$ cat config.mk
export PLATFORM = asap7
export DESIGN_NAME = l1ca_code_ctrl
export DESIGN_NICKNAME = d
export VERILOG_FILES = /design/src/rtl/l1ca_code_ctrl_pkg.sv /design/src/rtl/l1ca_code_nco.sv /design/src/rtl/l1ca_code_ctrl.sv
export SDC_FILE = /design/constraint.sdc
export NUM_CORES = 1
export LEC_CHECK = 0
export BUFFER_PORTS_ARGS = -buffer_cell BUFx2_ASAP7_75t_R
export CAP_MARGIN = 15
export CORE_UTILIZATION = 55
export CORNER = TC
export CTS_CLUSTER_SIZE = 8
export DETAILED_ROUTE_END_ITERATION = 6
export GPL_ROUTABILITY_DRIVEN = 0
export MAX_ROUTING_LAYER = M5
export PLACE_DENSITY = 0.76
export SLEW_MARGIN = 10
export SYNTH_ARGS = -nofsm -noshare
export SYNTH_HDL_FRONTEND = slang
export SYNTH_HIERARCHICAL = 1
export SYNTH_MINIMUM_KEEP_SIZE = 0
export SYNTH_SLANG_ARGS = --single-unit
$ cat constraint.sdc
# times in ps, capacitances in fF
create_clock -name clk -period 1369 [get_ports clk]
set_clock_uncertainty 20 [all_clocks]
set_input_delay 273.8 -clock clk [delete_from_list [all_inputs] [get_ports clk]]
set_output_delay 273.8 -clock clk [all_outputs]
set_load 5 [all_outputs]
$ cat src/rtl/l1ca_code_ctrl_pkg.sv
// Shared types and constants for the L1 C/A code channel sequencer.
package l1ca_code_ctrl_pkg;

  localparam int unsigned CODE_ACC_W      = 32;
  localparam int unsigned CODE_SLEW_W     = 11;
  localparam int unsigned SV_W            = 5;
  localparam int unsigned CHIP_W          = 10;
  localparam int unsigned MS_W            = 5;
  localparam int unsigned L1CA_CODE_LEN   = 1023;
  localparam int unsigned L1CA_MS_PER_BIT = 20;

  typedef logic [SV_W-1:0]       sv_t;
  typedef logic [CHIP_W-1:0]     chip_t;
  typedef logic [CODE_ACC_W-1:0] code_rate_t;

  typedef enum logic [1:0] {
    IDLE,
    CLEAR,
    SEEK,
    TRACK
  } code_ctrl_state_t;

  localparam chip_t LAST_CHIP = chip_t'(L1CA_CODE_LEN - 1);

  // Out-of-range start chips fold to chip 0.
  function automatic chip_t norm_chip(input chip_t c);
    return (32'(c) >= L1CA_CODE_LEN) ? '0 : c;
  endfunction

endpackage

$ cat src/rtl/l1ca_code_nco.sv
// Code NCO: phase accumulator whose unsigned carry-out marks one chip.
module l1ca_code_nco #(
  parameter int unsigned ACC_W = 32
) (
  input  logic             clk,
  input  logic             nrst,
  input  logic             clear,
  input  logic             en,
  input  logic [ACC_W-1:0] rate,
  output logic             carry_c
);

  logic [ACC_W-1:0] acc_q, acc_d;
  logic [ACC_W:0]   sum_c;

  // Next accumulator value and carry; clear wins over enable.
  always_comb begin
    sum_c   = {1'b0, acc_q} + {1'b0, rate};
    carry_c = en & sum_c[ACC_W];
    acc_d   = acc_q;
    if (clear) begin
      acc_d = '0;
    end else if (en) begin
      acc_d = sum_c[ACC_W-1:0];
    end
  end

  // Accumulator register with synchronous reset.
  always_ff @(posedge clk) begin
    if (!nrst) begin
      acc_q <= '0;
    end else begin
      acc_q <= acc_d;
    end
  end

endmodule

$ cat src/rtl/l1ca_code_ctrl.sv
// L1 C/A code channel sequencer: clear, fast-seek, NCO-paced tracking with
// code-phase slews, code-epoch and 20 ms bit-boundary strobes.
// Optional early/prompt/late taps enabled by defining L1CA_EPL_EN.
module l1ca_code_ctrl
  import l1ca_code_ctrl_pkg::*;
#(
  parameter int unsigned ACC_W  = CODE_ACC_W,
  parameter int unsigned SLEW_W = CODE_SLEW_W
) (
  input  logic              clk,
  input  logic              nrst,
  input  logic              cmd_valid,
  output logic              cmd_ready,
  input  sv_t               cmd_sv,
  input  chip_t             cmd_chip,
  input  logic [ACC_W-1:0]  cmd_rate,
  input  logic              stop,
  input  logic              slew_valid,
  output logic              slew_ready,
  input  logic [SLEW_W-1:0] slew_chips,
  output logic              gen_en,
  output logic              gen_clear,
  output sv_t               gen_sv,
  input  chip_t             gen_chip,
  input  logic              gen_code,
  output logic              prompt,
`ifdef L1CA_EPL_EN
  output logic              early,
  output logic              late,
`endif
  output logic              code_epoch,
  output logic [MS_W-1:0]   ms_count,
  output logic              bit_edge,
  output logic              tracking
);

  code_ctrl_state_t  state_q, state_d;
  sv_t               sv_q, sv_d;
  chip_t             target_q, target_d;
  logic [ACC_W-1:0]  rate_q, rate_d;
  logic [SLEW_W-1:0] slew_q, slew_d;
  logic [MS_W-1:0]   ms_q, ms_d;
  logic              epoch_q, epoch_d;
  logic              bit_q, bit_d;

  logic cmd_xfer_c, slew_xfer_c, slew_pos_c, slew_neg_c;
  logic nco_clear_c, nco_en_c, carry_c, gen_en_c;

  // Handshakes; stop outranks a command, a command outranks a slew.
  assign cmd_ready   = (state_q == IDLE) | (state_q == TRACK);
  assign slew_ready  = (state_q == TRACK) & (slew_q == '0);
  assign cmd_xfer_c  = cmd_valid & cmd_ready & ~stop;
  assign slew_xfer_c = slew_valid & slew_ready & ~stop & ~cmd_xfer_c;
  assign slew_neg_c  = slew_q[SLEW_W-1];
  assign slew_pos_c  = ~slew_q[SLEW_W-1] & (slew_q != '0);

  l1ca_code_nco #(
    .ACC_W (ACC_W)
  ) u_nco (
    .clk     (clk),
    .nrst    (nrst),
    .clear   (nco_clear_c),
    .en      (nco_en_c),
    .rate    (rate_q),
    .carry_c (carry_c)
  );

  // Sequencer next-state, generator pacing, slew and epoch bookkeeping.
  always_comb begin
    state_d     = state_q;
    sv_d        = sv_q;
    target_d    = target_q;
    rate_d      = rate_q;
    slew_d      = slew_q;
    ms_d        = ms_q;
    epoch_d     = 1'b0;
    bit_d       = 1'b0;
    nco_clear_c = 1'b0;
    nco_en_c    = 1'b0;
    gen_en_c    = 1'b0;

    case (state_q)
      IDLE: begin
        if (cmd_xfer_c) state_d = CLEAR;
      end
      CLEAR: begin
        nco_clear_c = 1'b1;
        ms_d        = '0;
        state_d     = (target_q == '0) ? TRACK : SEEK;
      end
      SEEK: begin
        // Leave on the step that lands on the target so seek to N costs N cycles.
        nco_clear_c = 1'b1;
        gen_en_c    = 1'b1;
        if (chip_t'(gen_chip + chip_t'(1)) == target_q) state_d = TRACK;
      end
      TRACK: begin
        nco_en_c = 1'b1;
        if (slew_pos_c) begin
          // At most one chip per cycle; a carry cycle spends no slew.
          gen_en_c = 1'b1;
          if (!carry_c) slew_d = slew_q - SLEW_W'(1);
        end else if (slew_neg_c) begin
          gen_en_c = 1'b0;
          if (carry_c) slew_d = slew_q + SLEW_W'(1);
        end else begin
          gen_en_c = carry_c;
        end
        epoch_d = gen_en_c & (gen_chip == LAST_CHIP);
        if (cmd_xfer_c) state_d = CLEAR;
      end
      default: state_d = IDLE;
    endcase

    if (epoch_d) begin
      bit_d = (ms_q == MS_W'(L1CA_MS_PER_BIT - 1));
      ms_d  = bit_d ? '0 : ms_q + MS_W'(1);
    end

    if (slew_xfer_c) slew_d = slew_chips;

    if (cmd_xfer_c) begin
      sv_d     = cmd_sv;
      target_d = norm_chip(cmd_chip);
      rate_d   = cmd_rate;
      slew_d   = '0;
    end

    if (stop) begin
      state_d = IDLE;
      slew_d  = '0;
    end
  end

  // Sequencer registers with synchronous active-low reset.
  always_ff @(posedge clk) begin
    if (!nrst) begin
      state_q  <= IDLE;
      sv_q     <= '0;
      target_q <= '0;
      rate_q   <= '0;
      slew_q   <= '0;
      ms_q     <= '0;
      epoch_q  <= 1'b0;
      bit_q    <= 1'b0;
    end else begin
      state_q  <= state_d;
      sv_q     <= sv_d;
      target_q <= target_d;
      rate_q   <= rate_d;
      slew_q   <= slew_d;
      ms_q     <= ms_d;
      epoch_q  <= epoch_d;
      bit_q    <= bit_d;
    end
  end

  assign gen_en     = gen_en_c;
  assign gen_clear  = (state_q == CLEAR);
  assign gen_sv     = sv_q;
  assign tracking   = (state_q == TRACK);
  assign code_epoch = epoch_q;
  assign bit_edge   = bit_q;
  assign ms_count   = ms_q;

`ifdef L1CA_EPL_EN
  logic [2:0] taps_q, taps_d;

  // Early/prompt/late shift on every generator step, zeroed with the generator.
  always_comb begin
    taps_d = taps_q;
    if (state_q == CLEAR) begin
      taps_d = '0;
    end else if (gen_en_c) begin
      taps_d = {taps_q[1:0], gen_code};
    end
  end

  // Tap register.
  always_ff @(posedge clk) begin
    if (!nrst) begin
      taps_q <= '0;
    end else begin
      taps_q <= taps_d;
    end
  end

  assign early  = taps_q[0];
  assign prompt = taps_q[1];
  assign late   = taps_q[2];
`else
  assign prompt = gen_code;
`endif

endmodule
Word level (Yosys, flattened, before mapping). Index checks and enable logic that the tools add are counted.

Flip-flop bits (word level): 99. Word-level logic and storage cells: 77.

Bitwise logic cells: 14. Reductions and logical operators: 17. Magnitude comparators: 1. Equality and inequality tests: 9. $add $sub $neg: 5. Multiplexer cells: 21.

Operators by type and width (number): $mux W11 (6); $add A32 B32 Y33 (1); $mux W5 (3); $add A11 B1 Y11 const B (1); $logic_not A11 Y1 (1); $reduce_bool A11 Y1 (1); $sub A11 B1 Y11 const B (1); $add A10 B1 Y10 const B (1); $eq A10 B10 Y1 (1); $eq A10 B10 Y1 const B (1); $ge A10 B10 Y1 const B (1); $logic_not A10 Y1 (1); $mux W10 (1); $and A1 B1 Y1 (9); $reduce_or A2 Y1 (4); $mux W1 (7); $pmux W2 S3 (1); $reduce_and A2 Y1 (3); $reduce_bool A3 Y1 (2); $add A5 B1 Y5 const B (1); $eq A5 B5 Y1 const B (1); $eq A2 B2 Y1 const B (2); $mux W2 (2); $not A1 Y1 (4); 10 further kinds (11).

Longest topological paths before layout. Gate-level depths: netlist of run 1.

Depth after elaboration: 9. Gate-level depth with buffers: 19. Mapped depth without buffers: 18.

By module. The synthesis of run 1 kept the hierarchy.

By module, submodules not included: l1ca_code_nco (area an instance 58.189 µm², cells each 501, sequential area each 9.331 µm², times used 1); l1ca_code_ctrl (area an instance 56.366 µm², cells each 465, sequential area each 19.537 µm², times used 1).

Worst setup path before layout of run 1. OpenSTA, ideal clock, no wires.

Path type: reg-to-output. Start point: register rate_q[0]. End point: output port gen_en. Required time: 1075.2 ps. Stages on the path, launching flop included: 16. Slack: 638.9 ps. Arrival time: 436.3 ps. Cell sequence: DFFHQNx1 > INVx1 > AND2x2 > FAx1 > INVx1 > OA211x2 > OA31x2 > AO21x1 > AOI21x1 > OAI21x1 > OR2x2 > AO21x1 > AO221x1 > BUFx2 > OA21x2 > AO21x1.

Word-level cells in the longest chain between the ends: 6.

RTL lines: start, declared (line l1ca_code_ctrl.sv:40) `logic [ACC_W-1:0] rate_q, rate_d;`; start signal, assigned (line l1ca_code_ctrl.sv:150) `rate_q <= rate_d;`; $add A32 B32 Y33 (line l1ca_code_nco.sv:18) `sum_c = {1'b0, acc_q} + {1'b0, rate};`; $and A1 B1 Y1 (line l1ca_code_nco.sv:19) `carry_c = en & sum_c[ACC_W];`; net carry_c (line l1ca_code_ctrl.sv:47) `logic nco_clear_c, nco_en_c, carry_c, gen_en_c;`; $mux W1 (line l1ca_code_ctrl.sv:103) `end else if (slew_neg_c) begin`; $mux W1 (line l1ca_code_ctrl.sv:99) `if (slew_pos_c) begin`; $mux W1 (line l1ca_code_ctrl.sv:82) `case (state_q)`; $pmux W1 S2 (line l1ca_code_ctrl.sv:82); end, declared (line l1ca_code_ctrl.sv:21) `output logic gen_en,`.

The timed path passes the listed nets, and every way through them passes these cells. The select of a mux whose other input is x is not followed.

Final worst setup path of run 1. Ends and elaborated chain as after synthesis.

==> run summary, run 1 <==
* 0 — number of design rule violations left after detail routing
* INVx1 (123), DFFHQNx1 (99), AND2x2 (95), NAND2x1 (80), OA211x2 (69) — list of most frequent post-synthesis cells
* 0 — Final setup violation count
* 0 — Antenna Cells
* 59.9% — Final Util
* done — CTS tree
* 25.2% — Seq/Total Area, Yosys
* 2.20 mm — Total Wirelength
* 115 um2 — Netlist Area Pre-Place
* 1131 — number of non-filler instances in the completed layout
* 557 ps — critical path arrival
* 269 — initial DRC count
* 851 ps — minimum clock period
* DFFHQNx1 (25%), XNOR2x2 (8.1%), AND2x2 (7.3%), OA211x2 (7.0%), NAND2x1 (6.1%) — Area contributors post-synth
* 99 — count of clock tree sinks
* 71 — maximum number of pins on one net before global-route repair
* 1075 ps — Crit path required time
* 53 — Std-Cell Rows
* 1.94 um — routed length per placed instance
* 33 — count of yosys warnings during synthesis
* 1115 — number of cells after detailed placement
* reg -> reg — worst min-delay path category
* 99 — flip-flop and latch count after synthesis
* 1095 — fin nets
* 0 — post-CTS setup-driven buffer insertion count
* 1041 — Net Count, Synth
* 1180 MHz — maximum frequency from static timing analysis
* DFFHQNx1 — Main synth FF type
* 92 — top-level I/O count
* 76.2 um2 — area occupied by multi-input gates
* 2 — buffers from clock root to sink, at most
* 0% — share of synthesized flip-flops with an asynchronous set or reset
* DFFHQNx1 — cell type with the largest total area after synthesis
* 0.119 um2 — synthesized area divided by synthesized cell count
* 25.2% — Yosys top cell area share
* 13.1% — overall routing resource usage
* 0 — final max-slew violation count
* 966 — synthesized instance count
* 0 — post-cts resize count
* flip-flop — crit path launch type
* 1450 mW/mm2 — cell area power density
* 0 ps — sum of negative setup slack
* 7.39% — Area growth syn-to-layout
* 0 — hold violation total from the final report
* 71 ps — insertion delay of the later-clocked pin in the worst-skew pair
* 3 — level count of the clock H-tree
* 16.4 um — width of the die
* 45 — Unique masters post-synth
* 7.52 — ratio of routed vias to standard cells
* 179 uW — Design Power
* INVx1 — leading cell type by number of instances after synthesis
* 120 nW — leakage component of the power
* BUFx4 — clock tree root driver cell
* 28.9 um2 — register area
* reg -> out — Setup CP Type
* 41.5% — fraction of layout instances using a drive strength above 1
* 0 — # Max-Cap Violations
* 7962 — via count of the first global-routing pass
* 8 — Max FO, Critical Path
* 89 — quantity of I/O buffers inserted on ports
* 0 — antenna-violating nets left
* 4 — router iterations before antenna repair
* 270 um2 — Die ar.
* 38 ps — clock slew seen by the registers of the worst setup and hold paths
* 55.7% — Initial Utilization
* false — RSZ-0062 raised after global routing
* 0 — aggregate global routing overflow
* 16.4 um — Die Height
* 62.1% — fin crit share
* 238 ps — slew of the pin with the lowest slew margin
* 0 — hold buffer count at CTS
* finished clean — status
* 49.9 ps — Worst Hold Slack
* 3.61 mm — first-pass GRT wire length
* 753 ps — flop-to-flop setup slack
* 9 — TritonCTS Buffers
* 0.627 mV — highest ir drop seen on vdd
* 1120 — count of fill cells added during filler insertion
* 206 um2 — Placeable Area
* 25.5% — Rel. slew slack
* 1.67 mm — detailed-placement wirelength estimate
* 8510 — via count of the routed design
* output port — kind of end point of the critical path
[registers in the layout, summed over array words and instances (netlist names)]
register     count
ms_count         5
gen_sv           5
rate_q          32
code_epoch       1
state_q          2
slew_q          11
target_q        10
u_nco/acc_q     32
bit_edge         1
[cells in the final DEF, fill, tap and decap left out, types with 19 or more instances in the layout]
cell / instances
DFFHQNx1: 99
OAI21x1: 21
OR3x1: 23
OA211x2: 69
XNOR2x2: 58
BUFx2: 89
AO22x1: 20
AO21x1: 41
OR2x2: 19
AOI21x1: 30
OA21x2: 39
AND4x1: 26
NAND2x1: 80
AND2x2: 95
AND3x1: 56
INVx1: 123
[cell families after synthesis]
group / count (synthesis) / synth area share, %
flip-flops: 99 / 25.2
XOR/XNOR: 67 / 9.41
adder cells (fa/ha/maj): 14 / 1.67
buffers and inverters: 174 / 8.32
AO/OA/AOI/OAI: 268 / 27.7
AND/OR/NAND/NOR: 344 / 27.7
[worst max-delay path: stages (launching register included)]
cell,delay (ps)
DFFHQNx1,63
INVx1,16
AND2x2,24
FAx1,36
INVx1,14
OA211x2,42
OA31x2,29
AO21x1,33
AOI21x1,26
OAI21x1,16
OR2x2,25
AO21x1,20
AO221x1,51
OA21x2,35
AO21x1,23
BUFx2,28
[through the flow]
step	area, um2	setup slack (ps)
finish	123	518
global route	123	493
CTS	123	517
detailed placement	120	603
global placement	120	606
floorplan	115	639
[final cells by class]
type | count | share of cell area, %
Clock buffer | 9 | 0.747
Clock inverter | 7 | 1.42
Inverter | 125 | 4.47
Multi-Input combinational cell | 693 | 61.9
Sequential cell | 99 | 23.5
Tap cell | 106 | 2.51
Timing Repair Buffer | 92 | 5.49
[metal layers]
metal | GRT usage [%] | wire (um) | vias to the layer above
M7 | - | 0 | -
M6 | - | 0 | 0
M5 | 2.33 | 58 | 0
M4 | 2.51 | 179 | 67
M3 | 20.3 | 1060 | 407
M2 | 23.7 | 900 | 4566
M1 | - | - | 3470
[final timing paths]
| path | startpoint | end | depth (start not counted) |
|---|---|---|---|
| min reg2reg | u_nco/acc_q[31] | u_nco/acc_q[31] | 2 |
| max reg2reg | rate_q[0] | slew_q[3] | 17 |
| min | u_nco/acc_q[31] | u_nco/acc_q[31] | 2 |
| max | rate_q[0] | gen_en | 15 |
[power by group]
part           switching [mW]  internal (mW)  leakage [nW]
combinational          0.0166         0.0159          95.8
clock                  0.0379         0.0170          2.49
sequential            0.00236         0.0887          21.9
Power figures use the tool's default switching activity.
==> inputs of run 2 (changes only) <==
clock period = 865 ps   (was 1369 ps; I/O delays follow)
==> run 2 against run 1 <==
Die area did not move; via count fell by 0.11%; cell area is 0.34% higher.
==> run summary, run 2 (synthesized netlist as in run 1, its figures left out) <==
* 1096 — fin nets, +0.091%
* 8 — Max FO, Critical Path, unchanged
* 748 ps — minimum clock period
* 1132 — number of non-filler instances in the completed layout, +0.088%
* u_nco/acc_q[31] — hold path startpoint
* 1.02 mV — highest ir drop seen on vdd, +63%
* 0 — Final setup violation count, unchanged
* rate_q (32), u_nco/acc_q (32), slew_q (11) — top flop regs
* 7849 — via count of the first global-routing pass, -1.4%
* 70 ps — insertion delay of the later-clocked pin in the worst-skew pair, about the same
* 3 — level count of the clock H-tree, unchanged
* 7.76% — Area growth syn-to-layout
* 264 — initial DRC count, -1.9%
* BUFx4 — clock tree root driver cell
* 1340 MHz — maximum frequency from static timing analysis
* 99 — count of clock tree sinks, unchanged
* 86.5% — fin crit share
* 1116 — number of cells after detailed placement, +0.090%
* output port — kind of end point of the critical path
* flip-flop — crit path launch type
* slew_q[3] — RR Endpoint
* 201 ps — worst slack at placement, -402 ps
* 1.91 um — routed length per placed instance, -1.9%
* 16.4 um — width of the die, unchanged
* done — CTS tree
* 0 — post-CTS setup-driven buffer insertion count, unchanged
* 12.8% — overall routing resource usage, -0.30 points
* 555 ps — critical path arrival, -2 ps
* 50.2 ps — Worst Hold Slack, +0.235 ps
* 117 ps — Worst Slack Setup Final, -401 ps
* 9 — TritonCTS Buffers, unchanged
* INVx1 — most common cell after layout, fill and taps aside
* 16.4 um — Die Height, unchanged
* 2 — hold depth, unchanged
* 55.7% — Initial Utilization, unchanged
* 251 ps — flop-to-flop setup slack, -502 ps
* 2.16 mm — Total Wirelength, -1.8%
* 0 — antenna-violating nets left, unchanged
* reg -> out — Setup CP Type
* 0 — post-cts resize count, unchanged
* 0 — hold buffer count at CTS, unchanged
* 120 nW — leakage component of the power, +0.20%
* 8501 — via count of the routed design, -0.11%
* 3.52 mm — first-pass GRT wire length, -2.4%
* 180 ps — slew of the pin with the lowest slew margin, -58.3 ps
* 0 — final max-slew violation count, unchanged
* 0 — hold violation total from the final report, unchanged
* 41.5% — fraction of layout instances using a drive strength above 1, +0.057 points
* 7.51 — ratio of routed vias to standard cells, -0.19%
* 0 — aggregate global routing overflow, unchanged
* 17 — number of cell instances on the worst register-to-register path, unchanged
* INVx1 (123), DFFHQNx1 (99), AND2x2 (95) — commonest cells after routing, fill and taps aside
* 1147 — count of fill cells added during filler insertion, +2.4%
* 270 um2 — Die ar., unchanged
* 0 — Antenna Cells, unchanged
* finished clean — status
* 0 ps — sum of negative setup slack, unchanged
* 70 — maximum number of pins on one net before global-route repair, -1.4%
* 43.7% — Rel. slew slack, +18 points
* 39 ps — clock slew seen by the registers of the worst setup and hold paths, about the same
* 0 — # Max-Cap Violations, unchanged
* reg -> reg — worst min-delay path category
* 0 — number of design rule violations left after detail routing, unchanged
* 2280 mW/mm2 — cell area power density, +57%
* 1.65 mm — detailed-placement wirelength estimate, -1.1%
* false — RSZ-0062 raised after global routing
* 92 — top-level I/O count, unchanged
* rate_q[0] — reg-to-reg critical path startpoint
* 206 um2 — Placeable Area, unchanged
* 4 — router iterations before antenna repair, unchanged
* 89 — quantity of I/O buffers inserted on ports, unchanged
* 53 — Std-Cell Rows, unchanged
* 672 ps — Crit path required time, -403 ps
* u_nco/acc_q[31] — end of the worst hold path
* 2 — buffers from clock root to sink, at most, unchanged
* 60.1% — Final Util, +0.21 points
run 2: cell types whose count changed in the layout (fill, tap and decap cells not counted):
cell and delta:
BUFx6f +1, CKINVDCx10 -1, CKINVDCx11 -1, CKINVDCx5p33 +1, CKINVDCx9p33 +2, INVx5 +1, INVx6 -2
run 2: final cells by class:
cell class | count | area (um2) | share of cell area (%)
multi-input cells | 693 | 76.2 | 61.7
well taps | 106 | 3.09 | 2.50
repair buffers | 93 | 6.90 | 5.59
clock inverters | 7 | 2.03 | 1.64
inverters | 125 | 5.50 | 4.45
flip-flops and latches | 99 | 28.9 | 23.4
clock buffers | 9 | 0.919 | 0.744
run 2: worst max path at each step:
| stage | start | end | slack, ps | cells after the start |
|---|---|---|---|---|
| after floorplan | rate_q[0] | gen_en | 236 | 15 |
| after global placement | rate_q[0] | gen_en | 203 | 15 |
| after detailed placement | rate_q[0] | gen_en | 201 | 15 |
| after CTS | rate_q[0] | gen_en | 114 | 15 |
| after global routing | rate_q[0] | gen_en | 93 | 15 |
| final | rate_q[0] | gen_en | 117 | 15 |
run 2: metal layers:
layer | part of all wire, % | routed length [um] | GRT usage (%)
M2 | 41 | 886 | 23.5
M3 | 48 | 1050 | 19.7
M4 | 8.3 | 180 | 2.57
M5 | 2.1 | 46 | 1.96
M6 | 0 | 0 | -
M7 | 0 | 0 | -
run 2: where the power goes:
group | internal, mW | total, mW | switching (mW)
clock network | 0.0268 | 0.0854 | 0.0587
registers | 0.140 | 0.144 | 0.00375
logic | 0.0250 | 0.0514 | 0.0263
total | 0.192 | 0.281 | 0.0887
run 2: worst max-delay path: stages (launching register included):
cell and delay, ps:
DFFHQNx1 63, INVx1 16, AND2x2 24, FAx1 37, INVx1 14, OA211x2 42
OA31x2 29, AO21x1 33, AOI21x1 26, OAI21x1 16, OR2x2 25, AO21x1 20
AO221x1 50, OA21x2 34, AO21x1 22, BUFx2 28
run 2: through the flow:
step           power, mW  cell area [um2]
2_1_floorplan      0.191              115
3_3_place_gp       0.201              121
3_5_place_dp       0.201              121
4_1_cts            0.282              123
5_1_grt            0.288              123
6_report           0.281              123
==> inputs of run 3 (changes only) <==
MAX_ROUTING_LAYER = not set   (was M5)
==> run 3 against run 2 <==
Final cell count unchanged; routed wire length down 0.56%; utilization up 0.21 points; sequential share of layout area down 0.080 points; critical path depth unchanged; die area unchanged; global-route usage down 3.0 points; critical endpoint unchanged; largest cell class unchanged; largest power group unchanged.
==> run summary, run 3 (synthesized netlist as in run 1, its figures left out) <==
* finished clean — status
* DFFHQNx1 — slowest cell on the critical path
* INVx1 -> AND2x2 -> FAx1 -> INVx1 -> OA211x2 -> OA31x2 -> AO21x1 -> AOI21x1 -> OAI21x1 -> OR2x2 -> AO21x1 -> AO221x1 -> OA21x2 -> AO21x1 -> BUFx2 — chain of cells forming the critical path
* 1.04 mV — highest ir drop seen on vdd, +1.7%
* 178 ps — slew of the pin with the lowest slew margin, -1.74 ps
* 0 — post-CTS setup-driven buffer insertion count, unchanged
* 3 — router iterations before antenna repair, -1
* done — CTS tree
* false — RSZ-0062 raised after global routing
* rate_q[0] — reg-to-reg critical path startpoint
* compound AO/OA/AOI/OAI gates — delay-heaviest family, CP
* 41.5% — fraction of layout instances using a drive strength above 1, unchanged
* 9.75% — overall routing resource usage, -3.0 points
* 53 — Std-Cell Rows, unchanged
* 92 — top-level I/O count, unchanged
* 121 um2 — placed instance area, unchanged
* reg -> reg — worst min-delay path category
* 89 — quantity of I/O buffers inserted on ports, unchanged
* 7.55 — ratio of routed vias to standard cells, +0.54%
* INVx1 (123), DFFHQNx1 (99), AND2x2 (95) — commonest cells after routing, fill and taps aside
* 3 — Bufs and invs on worst path, unchanged
* 70 — maximum number of pins on one net before global-route repair, unchanged
* 44.2% — Rel. slew slack, +0.54 points
* 49.4 ps — Worst Hold Slack, -0.740 ps
* flip-flop — crit path launch type
* reg -> out — Setup CP Type
* 8 — Max FO, Critical Path, unchanged
* BUFx4 — clock tree root driver cell
* 8547 — via count of the routed design, +0.54%
* 1.90 um — routed length per placed instance, -0.56%
* output port — kind of end point of the critical path
* 197 um — total length of routed M4 wires, +9.4%
* 1.04 mm — M3 routed wirelength, -0.29%
* 124 um2 — area of all placed cells without fillers, +0.34%
* rate_q (32), u_nco/acc_q (32), slew_q (11) — top flop regs
* 272 — initial DRC count, +3.0%
* 3 — level count of the clock H-tree, unchanged
* 0 — # Max-Cap Violations, unchanged
* 72 ps — insertion delay of the later-clocked pin in the worst-skew pair, +2 ps
* 9 — TritonCTS Buffers, unchanged
* 0 — Antenna Cells, unchanged
* 0 — final max-slew violation count, unchanged
* 0 ps — sum of negative setup slack, unchanged
* 1096 — fin nets, unchanged
* ms_count[2] — hold path startpoint
* 0 — hold buffer count at CTS, unchanged
* 1330 MHz — maximum frequency from static timing analysis, -0.30%
* 64 ps — peak per-stage delay on the critical path, about the same
* 750 ps — minimum clock period, +2.24 ps
* 3.51 mm — first-pass GRT wire length, -0.28%
* 0 — aggregate global routing overflow, unchanged
* 60.3% — Final Util, +0.21 points
* 2300 mW/mm2 — cell area power density, +0.95%
* 0 — number of design rule violations left after detail routing, unchanged
* INVx1 — most common cell after layout, fill and taps aside
* 0 — antenna-violating nets left, unchanged
* 672 ps — Crit path required time, about the same
* 55.7% — Initial Utilization, unchanged
* 86.7% — fin crit share, +0.26 points
* 2.15 mm — Total Wirelength, -0.56%
* 270 um2 — Die ar., unchanged
* 206 um2 — Placeable Area, unchanged
* AO21x1 — critical path's most frequent cell
* 7880 — via count of the first global-routing pass, +0.39%
* 1137 — count of fill cells added during filler insertion, -0.87%
* 0 — post-cts resize count, unchanged
* 1.63 mm — detailed-placement wirelength estimate, -1.1%
* 2 — buffers from clock root to sink, at most, unchanged
* 16.4 um — Die Height, unchanged
* rate_q[0] — crit path from
* 8.13% — Area growth syn-to-layout
* 16.4 um — width of the die, unchanged
* 0 — hold violation total from the final report, unchanged
* 99 — count of clock tree sinks, unchanged
* 40 ps — clock slew seen by the registers of the worst setup and hold paths, +2 ps
* 859 um — M2 wire length, -3.0%
* 121 nW — leakage component of the power, +0.19%
* 0 — Final setup violation count, unchanged
* 285 uW — Design Power, +1.3%
* 557 ps — critical path arrival, +2 ps
* M5 — top layer in use
run 3: where the power goes:
| part | switching [mW] | total [mW] | internal [mW] |
|---|---|---|---|
| Clock | 0.0611 | 0.0891 | 0.0280 |
| Combinational | 0.0263 | 0.0514 | 0.0250 |
| Sequential | 0.00376 | 0.144 | 0.140 |
| Total | 0.0911 | 0.285 | 0.193 |
run 3: per-stage QoR:
step,std cells,setup WS (ps)
2_1_floorplan,966,236
3_3_place_gp,1116,203
3_5_place_dp,1116,200
4_1_cts,1132,112
5_1_grt,1132,90.8
6_report,1132,115
run 3: final cells by class:
type	instances	area, um2	share of cell area, %
multi-input combinational	693	76.2	61.5
sequential	99	28.9	23.3
timing repair buffer	93	6.90	5.57
inverter	125	5.50	4.44
tap	106	3.09	2.50
clock inverter	7	2.45	1.98
clock buffer	9	0.919	0.742
run 3: layer usage:
layer / global-route usage, % / vias up
M3: 19.7 / 388
M2: 22.6 / 4631
M7: 0 / -
M1: - / 3475
M4: 3.10 / 53
M5: 1.95 / 0
M6: 0 / 0
run 3: worst paths after layout:
path                                  end  slack (ps)  cells past startpoint
worst max-delay path               gen_en         115                     15
worst min-delay path             bit_edge          49                      1
worst max register to register  slew_q[3]         248                     17
worst min register to register   bit_edge          49                      1
